**config.mk**
```make
export PLATFORM = asap7
export DESIGN_NAME = x_tdc_edge_stats
export DESIGN_NICKNAME = d
export VERILOG_FILES = /design/src/rtl/x_tdc_edge_stats.sv
export SDC_FILE = /design/constraint.sdc
export NUM_CORES = 1
export LEC_CHECK = 0
export ABC_AREA = 1
export CAP_MARGIN = 20
export CORE_MARGIN = 2
export CORE_UTILIZATION = 59
export CORNER = TC
export CTS_BUF_LIST = BUFx4_ASAP7_75t_R BUFx8_ASAP7_75t_R
export DETAILED_ROUTE_END_ITERATION = 8
export DONT_BUFFER_PORTS = 1
export HOLD_SLACK_MARGIN = 10.0
export PLACE_DENSITY_LB_ADDON = 0.25
export SLEW_MARGIN = 30
export SYNTH_ARGS = -nofsm -noshare
export SYNTH_HDL_FRONTEND = slang
export SYNTH_SLANG_ARGS = --single-unit
```
**constraint.sdc**
```tcl
# times in ps, capacitances in fF
create_clock -name i_clk -period 1740 [get_ports i_clk]
set_input_delay 174 -clock i_clk [delete_from_list [all_inputs] [get_ports i_clk]]
set_output_delay 174 -clock i_clk [all_outputs]
set_load 1 [all_outputs]
```
**src/rtl/x_tdc_edge_stats.sv**
```systemverilog
// ---------------------------------------------------------------------------
// x_tdc_edge_stats
//
// Edge-position statistics for a tapped-delay-line TDC. On a start request the
// block captures 2^p_log2_n consecutive tap snapshots, locates the first
// transition in each one and reports the minimum, maximum and truncated mean
// edge position, plus how many snapshots contained no transition at all.
//
// Parameters
//   p_length  : delay-line tap count (power of 2, >= 8)
//   p_log2_n  : log2 of snapshots per measurement (1..12)
//
// Ports
//   i_clk     : clock, all state on the rising edge
//   i_nrst    : asynchronous active-low reset
//   i_data    : raw tap snapshot, valid every cycle
//   i_start   : single-cycle measurement request (honoured only when idle)
//   i_ready   : downstream accepts the result (honoured only when o_valid)
//   o_busy    : measurement in progress or result waiting
//   o_valid   : result available, outputs held until i_ready
//   o_min     : smallest edge position seen
//   o_max     : largest edge position seen
//   o_avg     : sum of positions >> p_log2_n
//   o_nedge   : number of snapshots with no edge (position == p_length)
//
// Build option
//   X_TDC_BUBBLE_FILTER_EN : when defined, a 3-tap per-bit majority filter
//                            cleans bubbles before encoding; latency unchanged.
// ---------------------------------------------------------------------------
module x_tdc_edge_stats #(
    parameter int p_length = 256,
    parameter int p_log2_n = 4
) (
    input  logic                      i_clk,
    input  logic                      i_nrst,
    input  logic [p_length-1:0]       i_data,
    input  logic                      i_start,
    input  logic                      i_ready,
    output logic                      o_busy,
    output logic                      o_valid,
    output logic [$clog2(p_length):0] o_min,
    output logic [$clog2(p_length):0] o_max,
    output logic [$clog2(p_length):0] o_avg,
    output logic [p_log2_n:0]         o_nedge
);

    localparam int LW = $clog2(p_length) + 1;   // position width, holds p_length
    localparam int SW = LW + p_log2_n;          // sum width, cannot overflow
    localparam int NW = p_log2_n + 1;           // no-edge counter width
    localparam int CW = p_log2_n;               // sample / drain counter width

    typedef enum logic [1:0] {IDLE, ACQ, DRAIN, DONE} state_t;

    state_t          state;
    logic [CW-1:0]   cnt;

    logic [p_length-1:0] data_p0;
    logic                vld_p0;
    logic [LW-1:0]       pos_p1;
    logic                vld_p1;
    logic [LW-1:0]       min_p2;
    logic [LW-1:0]       max_p2;
    logic [SW-1:0]       sum_p2;
    logic [NW-1:0]       nedge_p2;

`ifdef X_TDC_BUBBLE_FILTER_EN
    // Majority of each bit with its two neighbours. The end bits see their own
    // value replicated in place of the missing neighbour, so they pass through.
    function automatic logic [p_length-1:0] bubble_filter(input logic [p_length-1:0] d);
        logic [p_length-1:0] f;
        f[0]          = d[0];
        f[p_length-1] = d[p_length-1];
        for (int i = 1; i < p_length - 1; i++) begin
            f[i] = (d[i-1] & d[i]) | (d[i] & d[i+1]) | (d[i-1] & d[i+1]);
        end
        return f;
    endfunction
`endif

    // Lowest index whose bit differs from the next one up; p_length if none.
    // Scanning downwards lets the lowest match overwrite any higher one.
    function automatic logic [LW-1:0] edge_pos(input logic [p_length-1:0] d);
        logic [LW-1:0] pos;
        pos = LW'(p_length);
        for (int i = p_length - 2; i >= 0; i--) begin
            if (d[i] != d[i+1]) pos = LW'(i);
        end
        return pos;
    endfunction

    // Truncating mean: drop the p_log2_n fractional bits of the sum.
    function automatic logic [LW-1:0] avg_trunc(input logic [SW-1:0] s);
        logic [SW-1:0] q;
        q = s >> p_log2_n;
        return q[LW-1:0];
    endfunction

    // Control: a sample is captured on every ACQ cycle, then two DRAIN cycles
    // let the last one reach the accumulators before the result is declared.
    always_ff @(posedge i_clk or negedge i_nrst) begin
        if (!i_nrst) begin
            state   <= IDLE;
            cnt     <= '0;
            o_busy  <= 1'b0;
            o_valid <= 1'b0;
        end else begin
            case (state)
                IDLE: begin
                    if (i_start) begin
                        state  <= ACQ;
                        cnt    <= '0;
                        o_busy <= 1'b1;
                    end
                end
                ACQ: begin
                    cnt <= cnt + CW'(1);
                    if (&cnt) begin
                        state <= DRAIN;
                        cnt   <= '0;
                    end
                end
                DRAIN: begin
                    cnt <= cnt + CW'(1);
                    if (cnt[0]) begin
                        state   <= DONE;
                        o_valid <= 1'b1;
                    end
                end
                DONE: begin
                    if (i_ready) begin
                        state   <= IDLE;
                        o_busy  <= 1'b0;
                        o_valid <= 1'b0;
                    end
                end
                default: state <= IDLE;
            endcase
        end
    end

    // Stage 1: register the raw snapshot
    always_ff @(posedge i_clk or negedge i_nrst) begin
        if (!i_nrst) begin
            data_p0 <= '0;
            vld_p0  <= 1'b0;
        end else begin
            data_p0 <= i_data;
            vld_p0  <= (state == ACQ);
        end
    end

    // Stage 2: (optional filter) and encode the edge position
    always_ff @(posedge i_clk or negedge i_nrst) begin
        if (!i_nrst) begin
            pos_p1 <= '0;
            vld_p1 <= 1'b0;
        end else begin
`ifdef X_TDC_BUBBLE_FILTER_EN
            pos_p1 <= edge_pos(bubble_filter(data_p0));
`else
            pos_p1 <= edge_pos(data_p0);
`endif
            vld_p1 <= vld_p0;
        end
    end

    // Stage 3: accumulate statistics; cleared as a new measurement starts
    always_ff @(posedge i_clk or negedge i_nrst) begin
        if (!i_nrst) begin
            min_p2   <= '0;
            max_p2   <= '0;
            sum_p2   <= '0;
            nedge_p2 <= '0;
        end else if (state == IDLE && i_start) begin
            min_p2   <= LW'(p_length);
            max_p2   <= '0;
            sum_p2   <= '0;
            nedge_p2 <= '0;
        end else if (vld_p1) begin
            if (pos_p1 < min_p2) min_p2 <= pos_p1;
            if (pos_p1 > max_p2) max_p2 <= pos_p1;
            sum_p2 <= sum_p2 + SW'(pos_p1);
            if (pos_p1 == LW'(p_length)) nedge_p2 <= nedge_p2 + NW'(1);
        end
    end

    assign o_min   = min_p2;
    assign o_max   = max_p2;
    assign o_avg   = avg_trunc(sum_p2);
    assign o_nedge = nedge_p2;

endmodule
```
# Word level (Yosys, flattened, before mapping)
# Index checks and enable logic that the tools add are counted.
# W data, S select, Z words.
[op_classes] addsub=3 order_cmp=2 reduce_logical=17 n_eq_ne=263 muxes=279
[op_table] cell="$mux W9" n=261
[op_table] cell="$ne A1 B1 Y1" n=255
[op_table] cell="$mux W13" n=2
[op_table] cell="$mux W5" n=3
[op_table] cell="$add A13 B9 Y13" n=1
[op_table] cell="$pmux W4 S3" n=1
[op_table] cell="$reduce_bool A2 Y1" n=6
[op_table] cell="$eq A9 B9 Y1 const B" n=1
[op_table] cell="$gt A9 B9 Y1" n=1
[op_table] cell="$lt A9 B9 Y1" n=1
[op_table] cell="$mux W2" n=4
[op_table] cell="$mux W4" n=2
[op_table] cell="$ne A2 B2 Y1 const B" n=4
[op_table] cell="$pmux W2 S4" n=1
[op_table] cell="$reduce_and A2 Y1" n=4
[op_table] cell="$reduce_and A4 Y1" n=2
[op_table] cell="$reduce_and A3 Y1" n=2
[op_table] cell="$add A5 B1 Y5 const B" n=1
[op_table] cell="$add A4 B1 Y4 const B" n=1
[op_table] cell="$eq A2 B2 Y1 const B" n=2
[op_table] cell="$pmux W1 S2" n=2
[op_table] cell="$mux W1" n=3
[op_table] cell="$reduce_bool A3 Y1" n=1
[op_table] cell="$eq A2 B1 Y1 const B" n=1
[op_table] cell="other kinds (2)" n=2
[totals] out_inout_bits=34 elab_cells=576 in_bits=260 regBits=311

# Longest topological paths before layout
# Gate-level depths: netlist of run 1.
[depth] ltp_word=256 mapped_depth=128 depth_no_buf=128

# Least setup slack after synthesis of run 1
# OpenSTA, ideal clock, no wires.
[synth_path] kind="flip-flop to flip-flop" startpoint="register data_p0[253]" endpoint="register pos_p1[0]" path_stages_with_launch=129 t_arrival_ps=1654.4 setup_ps=22.0 period_less_slack_ps=1676.4 setup_slack_ps=63.6 path_cell_list="DFFASRHQNx1 XOR2x1 NOR2x1 OAI21x1 AOI21x1 OAI21x1 AOI21x1 OAI21x1 AOI21x1 OAI21x1 AOI21x1 OAI21x1 AOI21x1 OAI21x1 AOI21x1 OAI21x1 AOI21x1 OAI21x1 [... 93 more ...] OAI21x1 AOI21x1 OAI21x1 AOI21x1 OAI21x1 AOI21x1 OAI21x1 AOI21x1 OAI21x1 AOI21x1 OAI21x1 AOI21x1 OAI21x1 AOI21x1 OAI21x1 AOI21x1 OAI21x1 AOI21x1"
[synth_via] elab_chain_cells=255 elab_cells_between_ends=256
[synth_lines] item="from (decl)" line_no="57" source="logic [p_length-1:0] data_p0;"
[synth_lines] item="from (signal assigned)" line_no="147" source="data_p0 <= i_data;"
[synth_lines] item="$ne A1 B1 Y1" line_no="86" source="if (d[i] != d[i+1]) pos = LW'(i);"
[synth_lines] item="$mux W9" line_no="86"
[synth_lines] item="$mux W9 * (253 in a row)" line_no="86"
[synth_lines] item="to (signal assigned)" line_no="161" source="pos_p1 <= edge_pos(data_p0);"
[synth_lines] item="to (decl)" line_no="59" source="logic [LW-1:0] pos_p1;"
# Every way passes the cells marked *; elsewhere a longest branch is shown, timed or not.
# A chain may end at the register's enable or synchronous reset.

# Worst setup path in the final report of run 1
# Same ends and word-level chain as after synthesis.

==> summary.md, run 1 <==
| Metric | Value |
|---|---|
| Type of the most critical hold path | register to register |
| Peak supply drop | 0.0008636 V |
| Post-Place Setup Slack | -24.98 ps |
| Min setup slack post-route | -16.00 ps |
| DRC violations left | 0 |
| # fillers | around 1,800 |
| Part of the power in the clock network | 0.345 |
| Final worst path period need | approximately 1800 ps |
| Biggest area contributors in the synthesized netlist | DFFASRHQNx1 50%, XNOR2x2 17%, AND2x2 9.1%, INVx1 5.8%, AO21x1 5.3% |
| Kind of start point of the critical path | register |
| Ports placed on the boundary | between 200 and 300 |
| Hold path startpoint | vld_p0 |
| Clock transition time at the flip-flop clock pins of the worst setup and hold paths | about 16 ps |
| Share of layout cells above drive strength 1 | 0.3087 |
| Vias in the first global route | around 13,000 |
| Area of the die | a little under 600 um2 |
| Die height | 24.09 um |
| Crit path largest cell delay | 73 ps |
| Buffer cell driving the clock tree root | BUFx4 |
| Portion of the post-synthesis area used by sequential elements | 0.4950 |
| Final Hold Vio Count | 0 |
| Total congestion overflow after global routing | 0 |
| Worst Skew | about 7.8 ps |
| Avg Inst Size Synth | ~0.15 um2 |
| Logic pwr share | 0.257 |
| Max-cap violations | 0 |
| Status | finished with violations |
| Worst hold path stage count | 1 |
| Final wirelength | approximately 4.1 mm |
| Power share of the sequential group | 0.397 |
| Crit path DAT | between 1500 and 2000 ps |
| Placeable core region | between 300 and 400 um2 |
| Via count | 13,070 |
| Static leakage | between 150 and 200 nW |
| Violations in the final reports | setup timing |
| Power density over the cells | about 1800 nW/um2 |
| Die width | between 20 and 25 um |
| Endpoint class of the critical path | register |
| Clock tree from TritonCTS | done |
| Number of standard cells after synthesis | 1,558 |
| DRT antenna net count | 0 |
| Share of flip-flops with an asynchronous set or reset after synthesis | 1.000 |
| Number of nets in the finished design | between 2,000 and 2,500 |
| Crit path launch | data_p0[253] |
| End-of-flow core utilization | 0.6740 |
| Starting density of the core | 0.6031 |
| Library cell with the largest summed area after synthesis | DFFASRHQNx1 |
| Critical-path top delay cell | DFFASRHQNx1 |
| Net switching power | ~0.15 mW |
| Placer Congestion | a little under 0.6 |
| Design Power | around 0.5 mW |
| Maximum count of clock buffers along a single path | 3 |
| Area overhead of the layout relative to synthesis | 11.76% |
| Net switching fraction of the power | 0.3070 |
| Area fraction of the dominant cell type after synthesis | 0.4950 |
| First-pass GRT wire length | 6.483 mm |
| Rows | 73 |
| Total M4 wirelength after detailed routing | ~620 um |
| TritonCTS Buffers | 37 |
| Number of clock sinks seen by CTS | 311 |
| Number of cells on the worst reg-to-reg path | 128 |
| Startpoint of the worst-slack reg-to-reg timing path | data_p0[253] |
| Crit Path Max Fanout | 2 |
| Cell with the most instances after synthesis | INVx1 |
| Overall Global Routing Usage | 0.08692 |
| Total of cells resized after clock tree synthesis | 0 |
| Primary FF master, synth | DFFASRHQNx1 |
| Drt pass-1 iters | 4 |
| Synthesis Warnings | 1 |
| Amount of wire on M3 after detailed routing | a little under 2 mm |
| Achievable frequency | 0.5695 GHz |
| H-tree depth reported by CTS | 2 |
| Commonest cells in the synthesized netlist | 316 x INVx1, 311 x DFFASRHQNx1, 252 x XNOR2x2, 247 x AND2x2, 143 x AO21x1 |
| Final Cycle Share | 1.009 |
| Setup repair after global routing missed its margin | yes |
| Insertion delay of the later-clocked pin in the worst-skew pair | around 100 ps |
| Routed wire length per instance | about 2 um |
| Register bit total from synthesis | between 300 and 400 |
| Number of antenna diodes | 0 |
| Number of design-rule violations left by the first detailed-router iteration | between 200 and 300 |
| Final HPWL DP | 3.468 mm |
| Netlist area before placement | roughly 240 um2 |
| Cell-internal power | 0.3401 mW |
| Slew at the pin with the worst max-slew slack | ~240 ps |
| Sum of routed wire segments on M2 | approximately 1.2 mm |
| Number of port buffers | 0 |
| Required time of the critical path | 1817 ps |
| Critical path class | register to register |
| Pin count of the biggest net entering global routing | between 150 and 200 |
| Distinct cells, synth | 30 |
| Total setup violations reported at the end of the flow | 1 |
| Avg Vias per Cell | roughly 6.3 |
| Slew Limit Headroom | 0.2440 |
| Final Max Tran Viols | 0 |
## power groups by stage
stage | clock (mW) | combinational, mW | sequential, mW
after detailed placement | 0 | 0.126 | 0.199
after global placement | 0 | 0.120 | 0.199
final | 0.169 | 0.126 | 0.195
after floorplan | 0 | 0.113 | 0.197
after CTS | 0.172 | 0.126 | 0.195
after global routing | 0.180 | 0.134 | 0.196
## worst paths after layout
path,slack (ps),to
setup / recovery,-16,pos_p1[0]
hold / removal,48,vld_p1
setup reg to reg,-16,pos_p1[0]
hold reg to reg,48,vld_p1
max in group asynchronous,1507,data_p0[245]
min in group asynchronous,69,data_p0[139]
## per-layer routing
metal | track usage | vias to the layer above | share of wire
M1 | - | 5123 | -
M5 | 0.05021 | 4 | 0.094
M7 | 0 | - | 0
M6 | 0 | 0 | 0.00096
M4 | 0.05365 | 243 | 0.15
M2 | 0.1572 | 6946 | 0.29
M3 | 0.1705 | 753 | 0.47
## critical path, delay by kind of cell, from the launching register on
kind | cells | cell delay (ps)
AO/OA/AOI/OAI | 126 | 1601
flip-flops | 1 | 73
XOR/XNOR | 1 | 34
AND/OR/NAND/NOR | 1 | 16
## cells by family after synthesis
family,synth area share
AO/OA/AOI/OAI,0.1392
other,0.0001837
XOR/XNOR,0.1752
AND/OR/NAND/NOR,0.1213
adder cells (fa/ha/maj),0.007041
flip-flops,0.4950
buffers and inverters,0.06202
## stage by stage
stage	TNS, ps	cells	hold WS (ps)	instance area [um2]
finish	-16.00	2070	47.81	266.2
global route	-127.9	2070	46.55	266.2
CTS	-27.31	2068	48.16	265.3
detailed placement	-24.98	2003	48.63	255.9
global placement	-0.5245	2001	48.31	255.0
floorplan	0	1868	46.63	251.7
## flip-flops by register name, indices dropped and copies added (netlist names)
register and flops:
cnt 4, data_p0 256, o_busy 1, o_max 9, o_min 9, o_nedge 5
o_valid 1, pos_p1 9, state 2, sum_p2 13, vld_p0 1, vld_p1 1
## cell usage in the layout, fill, tap and decap left out, types with 5 or more instances in the layout
| master | instances |
|---|---|
| AND2x2 | 247 |
| AND3x1 | 36 |
| AO21x1 | 143 |
| AO22x1 | 10 |
| AOI21x1 | 72 |
| BUFx4 | 13 |
| BUFx8 | 42 |
| DFFASRHQNx1 | 311 |
| FAx1 | 5 |
| INVx1 | 316 |
| INVx2 | 5 |
| MAJx2 | 5 |
| NAND2x1 | 15 |
| NOR2x1 | 22 |
| OA211x2 | 5 |
| OA21x2 | 7 |
| OAI21x1 | 70 |
| OR3x1 | 6 |
| TIEHIx1 | 311 |
| XNOR2x2 | 252 |
| XOR2x2 | 6 |
## timing repair
action / CTS / global route
setup buffers: 0 / 0
pin swaps: 0 / 2
setup endpoints to repair: 1 / 1
gates cloned: 0 / 0
hold buffers: 0 / 0
## final cells by class
cell class                 instances  area (um2)  share of cell area
inverter                         316       13.82             0.05193
clock inverter                    10      0.7144            0.002684
tie                              311       13.60             0.05111
clock buffer                      55       8.675             0.03259
tap                              146       4.257             0.01600
multi-input combinational        917       105.4              0.3962
sequential                       311       117.9              0.4429
timing repair buffer               4       1.750            0.006574
Note: power is estimated with default switching activity, not from simulation.
==> run 2, diff against run 1 <==
- CORE_ASPECT_RATIO: default -> 1.5
==> run 2 against run 1 <==
- the run still ends with setup timing unresolved
- die area rose by 0.58%
- routed wire length rose by 0.12%
- clock skew fell by 1.2 ps
- flip-flop and latch count did not move
- utilization fell by 0.19 points
- final cell count rose by 1.3%
- worst hold slack got worse by 0.31 ps
- critical path type unchanged
- largest cell class unchanged
- largest power group unchanged
==> summary.md, run 2 (synthesized netlist as in run 1, its figures left out) <==
| Metric | Value |
|---|---|
| Net switching fraction of the power | 0.3071 (was 0.3070) |
| Total congestion overflow after global routing | 0 (unchanged) |
| Clock tree from TritonCTS | done (unchanged) |
| Placer Congestion | 0.5759 (was 0.5769) |
| Hold slack final | 47.50 ps (was 47.81 ps) |
| Commonest cells after routing, fill and taps aside | 316 x INVx1, 311 x DFFASRHQNx1, 311 x TIEHIx1 (unchanged) |
| Setup repair after global routing missed its margin | yes (unchanged) |
| Area after detailed placement | 256.0 um2 (was 255.9 um2) |
| Static leakage | 171.9 nW (was 173.0 nW) |
| Design Power | 0.4877 mW (was 0.4909 mW) |
| Slack of the worst reg-to-reg path | -11 ps (was -16 ps) |
| Final Cycle Share | 1.006 (was 1.009) |
| Vias in the first global route | 13,160 (was 12,830) |
| DRT antenna net count | 0 (unchanged) |
| Share of layout cells above drive strength 1 | 0.3062 (was 0.3087) |
| Ports placed on the boundary | 294 (unchanged) |
| DRC violations left | 0 (unchanged) |
| Crit Path Max Fanout | 2 (unchanged) |
| Crit path DAT | 1812 ps (was 1833 ps) |
| Hold path startpoint | vld_p0 (unchanged) |
| Part of the power in the clock network | 0.340 (was 0.345) |
| Area of all placed cells without fillers | 266.3 um2 (was 266.2 um2) |
| Post-Place Setup Slack | -25.59 ps (was -24.98 ps) |
| Peak supply drop | 0.001172 V (was 0.0008636 V) |
| Worst Skew | 6.599 ps (was 7.809 ps) |
| Insertion delay of the later-clocked pin in the worst-skew pair | 84 ps (was 100 ps) |
| Rows | 90 (was 73) |
| TritonCTS Buffers | 35 (was 37) |
| Number of cells on the worst reg-to-reg path | 128 (unchanged) |
| Max-cap violations | 0 (unchanged) |
| H-tree depth reported by CTS | 2 (unchanged) |
| Biggest registers after layout | data_p0: 256 flops, sum_p2: 13 flops (unchanged) |
| Area of all sequential standard cells | 117.9 um2 (unchanged) |
| Final cell count without fillers | 2,097 (was 2,070) |
| Maximum count of clock buffers along a single path | 3 (unchanged) |
| Worst hold path endpoint | vld_p1 (unchanged) |
| Via count | 13,010 (was 13,070) |
| Die width | 20.40 um (was 24.09 um) |
| Pin count of the biggest net entering global routing | 312 (was 175) |
| Final wirelength | 4.152 mm (was 4.147 mm) |
| Crit path largest cell delay | 72 ps (was 73 ps) |
| Status | finished with violations (unchanged) |
| Worst hold path stage count | 1 (unchanged) |
| Startpoint of the worst-slack reg-to-reg timing path | data_p0[253] (unchanged) |
| Number of antenna diodes | 0 (unchanged) |
| Power density over the cells | 1831 nW/um2 (was 1845 nW/um2) |
| Buffer cell driving the clock tree root | BUFx8 (was BUFx4) |
| Area of the die | 583.7 um2 (was 580.3 um2) |
| Starting density of the core | 0.6010 (was 0.6031) |
| Most common library cell in the layout ignoring fill and taps | INVx1 (unchanged) |
| Placeable core region | 396.3 um2 (was 394.9 um2) |
| Cell count after placement | 2,035 (was 2,003) |
| Min setup slack post-route | -11.17 ps (was -16.00 ps) |
| Number of port buffers | 0 (unchanged) |
| Net switching power | 0.1498 mW (was 0.1507 mW) |
| Flip-flop count of the largest register, all copies and words added | 256 (unchanged) |
| Violations in the final reports | setup timing (unchanged) |
| Final Max Tran Viols | 0 (unchanged) |
| Number of clock sinks seen by CTS | 311 (unchanged) |
| Type of the most critical hold path | register to register (unchanged) |
| Clock transition time at the flip-flop clock pins of the worst setup and hold paths | 16 ps (about the same) |
| Most flops, register | data_p0 (unchanged) |
| Cell-internal power | 0.3377 mW (was 0.3401 mW) |
| Die height | 28.61 um (was 24.09 um) |
| Number of nets in the finished design | 2,160 (was 2,163) |
| Endpoint of the lowest-slack register-to-register path | pos_p1[0] (unchanged) |
| Achievable frequency | 0.5710 GHz (was 0.5695 GHz) |
| Slew Limit Headroom | 0.2391 (was 0.2440) |
| Final Hold Vio Count | 0 (unchanged) |
| Routed wire length per instance | 1.980 um (was 2.003 um) |
| Final worst path period need | 1751 ps (was 1756 ps) |
| # fillers | 1,881 (was 1,831) |
| Logic pwr share | 0.260 (was 0.257) |
| Number of design-rule violations left by the first detailed-router iteration | 203 (was 282) |
| Required time of the critical path | 1801 ps (was 1817 ps) |
| Slew at the pin with the worst max-slew slack | 243.5 ps (was 241.9 ps) |
| Avg Vias per Cell | 6.202 (was 6.314) |
| Final HPWL DP | 3.493 mm (was 3.468 mm) |
| Critical-path top delay cell | DFFASRHQNx1 (unchanged) |
| First-pass GRT wire length | 6.528 mm (was 6.483 mm) |
| Endpoint class of the critical path | register (unchanged) |
| Total setup violations reported at the end of the flow | 1 (unchanged) |
| Overall Global Routing Usage | 0.08671 (was 0.08692) |
| Critical path class | register to register (unchanged) |
| Power share of the sequential group | 0.400 (was 0.397) |
| Drt pass-1 iters | 4 (unchanged) |
| Area overhead of the layout relative to synthesis | 11.84% (was 11.76%) |
| Kind of start point of the critical path | register (unchanged) |
| Area occupied by multi-input gates | 105.4 um2 (unchanged) |
run 2: cell count changes in the layout (fill, tap and decap cells not counted), sizes merged:
cell	change
INV	-2
BUF	-5
run 2: what timing repair did:
| item | CTS | global route |
|---|---|---|
| hold buffers | 0 | 0 |
| resized for setup | 0 | 0 |
| setup buffers | 0 | 0 |
| setup endpoints to repair | 1 | 1 |
run 2: final cells by class:
| type | count | share of cell area |
|---|---|---|
| timing repair buffer | 3 | 0.004927 |
| inverter | 316 | 0.05189 |
| sequential | 311 | 0.4426 |
| clock inverter | 8 | 0.002299 |
| tie | 311 | 0.05107 |
| clock buffer | 51 | 0.03159 |
| multi-input combinational | 917 | 0.3959 |
| tap | 180 | 0.01971 |
run 2: worst max-delay path by stage:
stage | startpoint | end | depth (start not counted)
after floorplan | data_p0[253] | pos_p1[0] | 128
after global placement | data_p0[253] | pos_p1[0] | 128
after detailed placement | data_p0[253] | pos_p1[0] | 128
after CTS | data_p0[253] | pos_p1[0] | 128
after global routing | data_p0[253] | pos_p1[0] | 128
final | data_p0[253] | pos_p1[0] | 128
run 2: critical path, delay by kind of cell (launching register included):
kind,cells,cell delay (ps)
compound gates,126,1597
xor+xnor,1,34
flops,1,72
simple gates,1,16
run 2: metal layers:
layer  vias up  routed length (um)  track usage
M6           0                   2            0
M5           2                 330      0.04435
M3         740                1945       0.1696
M7           -                   0            0
M1        5114                   -            -
M2        6965                1096       0.1457
M4         184                 777      0.07097
run 2: per-stage QoR:
step | setup TNS [ps] | util
3_5_place_dp | -25.59 | 0.6460
4_1_cts | -28.06 | 0.6688
6_report | -11.17 | 0.6721
5_1_grt | -122.8 | 0.6721
2_1_floorplan | 0 | -
3_3_place_gp | -7.260 | 0.6460
run 2: power by group through the flow:
stage / logic (mW) / clock network (mW) / registers, mW
3_3_place_gp: 0.120 / 0 / 0.199
3_5_place_dp: 0.122 / 0 / 0.199
2_1_floorplan: 0.113 / 0 / 0.197
5_1_grt: 0.134 / 0.175 / 0.196
6_report: 0.127 / 0.166 / 0.195
4_1_cts: 0.122 / 0.168 / 0.195
==> run 3, diff against run 2 <==
- CORE_UTILIZATION: 59 -> 60
- RECOVER_POWER: default -> 50
==> run 3 against run 2 <==
- the flow finishes with violations (capacitance limit, slew limit, setup timing)
- critical path depth did not move
- sequential share of layout area is 0.051 points lower
- combinational power hardly changed
- flip-flop and latch count is the same
- cell area is 0.12% higher
- total power rose by 0.27%
- global-route usage hardly changed
- routed wire length is 1.3% lower
- clock power barely moved
- worst hold slack improved by 0.057 ps
- register-to-register slack worse by 2 ps
- critical path type unchanged
- critical endpoint unchanged
- largest power group unchanged
==> summary.md, run 3 (synthesized netlist as in run 1, its figures left out) <==
| Metric | Value |
|---|---|
| Status | finished with violations (unchanged) |
| Violations in the final reports | capacitance limit, slew limit, setup timing (was setup timing) |
| Final worst path period need | 1753 ps (was 1751 ps) |
| Static leakage | 172.3 nW (was 171.9 nW) |
| Area overhead of the layout relative to synthesis | 11.97% (was 11.84%) |
| Routed wire length per instance | 1.953 um (was 1.980 um) |
| Ports placed on the boundary | 294 (unchanged) |
| Crit path largest cell delay | 72 ps (about the same) |
| Cell-internal power | 0.3400 mW (was 0.3377 mW) |
| Type of the most critical hold path | register to register (unchanged) |
| Pin count of the biggest net entering global routing | 185 (was 312) |
| DRC violations left | 0 (unchanged) |
| Final Cycle Share | 1.007 (was 1.006) |
| Kind of start point of the critical path | register (unchanged) |
| Maximum count of clock buffers along a single path | 3 (unchanged) |
| Final Max Tran Viols | 129 (was 0) |
| Buffer cell driving the clock tree root | BUFx8 (unchanged) |
| # hold bufs at CTS | 0 (unchanged) |
| Flip-flop count of the largest register, all copies and words added | 256 (unchanged) |
| Area of all sequential standard cells | 117.9 um2 (unchanged) |
| Drt pass-1 iters | 4 (unchanged) |
| Net switching fraction of the power | 0.3043 (was 0.3071) |
| Design Power | 0.4890 mW (was 0.4877 mW) |
| Final HPWL DP | 3.466 mm (was 3.493 mm) |
| Required time of the critical path | 1801 ps (about the same) |
| Number of nets in the finished design | 2,163 (was 2,160) |
| Die width | 20.27 um (was 20.40 um) |
| Area after detailed placement | 257.0 um2 (was 256.0 um2) |
| Slack of the worst reg-to-reg path | -13 ps (was -11 ps) |
| Via count | 12,940 (was 13,010) |
| Net switching power | 0.1488 mW (was 0.1498 mW) |
| Achievable frequency | 0.5705 GHz (was 0.5710 GHz) |
| Clock tree from TritonCTS | done (unchanged) |
| Endpoint class of the critical path | register (unchanged) |
| Max-cap violations | 1 (was 0) |
| Power density over the cells | 1834 nW/um2 (was 1831 nW/um2) |
| Final Hold Vio Count | 0 (unchanged) |
| Total of cells resized after clock tree synthesis | 0 (unchanged) |
| Part of the power in the clock network | 0.341 (was 0.340) |
| Number of port buffers | 0 (unchanged) |
| Rows | 89 (was 90) |
| Area of all placed cells without fillers | 266.7 um2 (was 266.3 um2) |
| Number of design-rule violations left by the first detailed-router iteration | 200 (was 203) |
| Total setup violations reported at the end of the flow | 1 (unchanged) |
| Setup repair after global routing missed its margin | yes (unchanged) |
| Overall Global Routing Usage | 0.08668 (was 0.08671) |
| Worst Skew | 7.615 ps (was 6.599 ps) |
| H-tree depth reported by CTS | 2 (unchanged) |
| Crit Path Max Fanout | 2 (unchanged) |
| Commonest cells after routing, fill and taps aside | 316 x INVx1, 311 x DFFASRHQNx1, 311 x TIEHIx1 (unchanged) |
| Amount of wire on M3 after detailed routing | 1.904 mm (was 1.945 mm) |
| Die height | 28.40 um (was 28.61 um) |
| Number of clock sinks seen by CTS | 311 (unchanged) |
| TritonCTS Buffers | 35 (unchanged) |
| Vias in the first global route | 12,900 (was 13,160) |
| Final wirelength | 4.099 mm (was 4.152 mm) |
| Insertion delay of the later-clocked pin in the worst-skew pair | 84 ps (about the same) |
| First-pass GRT wire length | 6.397 mm (was 6.528 mm) |
| Number of antenna diodes | 0 (unchanged) |
| Slew at the pin with the worst max-slew slack | 596.2 ps (was 243.5 ps) |
| Biggest registers after layout | data_p0: 256 flops, sum_p2: 13 flops (unchanged) |
| Share of layout cells above drive strength 1 | 0.3077 (was 0.3062) |
| Area occupied by multi-input gates | 105.4 um2 (unchanged) |
| Power share of the sequential group | 0.399 (was 0.400) |
| Placer Congestion | 0.5938 (was 0.5759) |
| Placeable core region | 389.3 um2 (was 396.3 um2) |
| Area of the die | 575.5 um2 (was 583.7 um2) |
| Most common library cell in the layout ignoring fill and taps | INVx1 (unchanged) |
| Avg Vias per Cell | 6.164 (was 6.202) |
| Critical path class | register to register (unchanged) |
| Setup Fix Bufs, Post-CTS | 0 (unchanged) |
| Critical-path top delay cell | DFFASRHQNx1 (unchanged) |
| Clock transition time at the flip-flop clock pins of the worst setup and hold paths | 15 ps (was 16 ps) |
| Starting density of the core | 0.6118 (was 0.6010) |
| Sum of routed wire segments on M2 | 1.071 mm (was 1.096 mm) |
| Min setup slack post-route | -12.97 ps (was -11.17 ps) |
| Most flops, register | data_p0 (unchanged) |
| Logic pwr share | 0.260 (about the same) |
| # fillers | 1,849 (was 1,881) |
| Peak supply drop | 0.001208 V (was 0.001172 V) |
| Total M4 wirelength after detailed routing | 799 um (was 777 um) |
| Slew Limit Headroom | -0.8630 (was 0.2391) |
| DRT antenna net count | 0 (unchanged) |
| Total congestion overflow after global routing | 0 (unchanged) |
| Crit path DAT | 1814 ps (was 1812 ps) |
[run 3: power groups by stage]
stage	logic, mW	registers [mW]	clock network (mW)
after floorplan	0.113	0.197	0
after global placement	0.120	0.199	0
after detailed placement	0.126	0.199	0
after CTS	0.127	0.195	0.169
after global routing	0.135	0.196	0.176
final	0.127	0.195	0.167
[run 3: metrics by stage]
| step | TNS [ps] | std cells | worst slack, ps | hold WS [ps] | utilization |
|---|---|---|---|---|---|
| 6_report | -12.97 | 2099 | -12.97 | 47.55 | 0.6850 |
| 5_1_grt | -131.6 | 2099 | -131.6 | 48.58 | 0.6850 |
| 4_1_cts | -25.27 | 2097 | -25.27 | 47.88 | 0.6837 |
| 3_5_place_dp | -21.91 | 2037 | -21.91 | 48.01 | 0.6602 |
| 3_3_place_gp | -7.679 | 2035 | -7.679 | 48.18 | 0.6579 |
| 2_1_floorplan | 0 | 1868 | 63.57 | 46.63 | - |
[run 3: final cells by class]
| type | instances | area share |
|---|---|---|
| well taps | 178 | 0.01947 |
| clock inverters | 6 | 0.001859 |
| clock buffers | 54 | 0.03242 |
| inverters | 316 | 0.05183 |
| flip-flops and latches | 311 | 0.4421 |
| repair buffers | 6 | 0.005851 |
| tie cells | 311 | 0.05101 |
| multi-input cells | 917 | 0.3954 |
[run 3: metal layers]
metal  global-route usage  share of wire
M7                      0              0
M6                      0              0
M5                0.04104          0.079
M4                0.07805           0.19
M3                 0.1709           0.46
M2                 0.1403           0.26
[run 3: what timing repair did]
action                                  4_1_cts  5_1_grt
endpoints found under the hold margin         0        0
gates cloned                                  0        0
endpoints found under the setup margin        1        1
[run 3: final timing paths]
| check | start | end | cells after the start |
|---|---|---|---|
| worst max-delay path | data_p0[253] | pos_p1[0] | 128 |
| worst min-delay path | vld_p0 | vld_p1 | 1 |
| worst max register to register | data_p0[253] | pos_p1[0] | 128 |
| worst min register to register | vld_p0 | vld_p1 | 1 |
| max in group asynchronous | i_nrst | data_p0[241] | 4 |
| min in group asynchronous | i_nrst | o_busy | 1 |
[run 3: worst max-delay path: cells and delay by family (launching register included)]
family | cells | cell delay [ps]
AO/OA/AOI/OAI | 126 | 1599
XOR/XNOR | 1 | 34
flip-flops | 1 | 72
AND/OR/NAND/NOR | 1 | 15
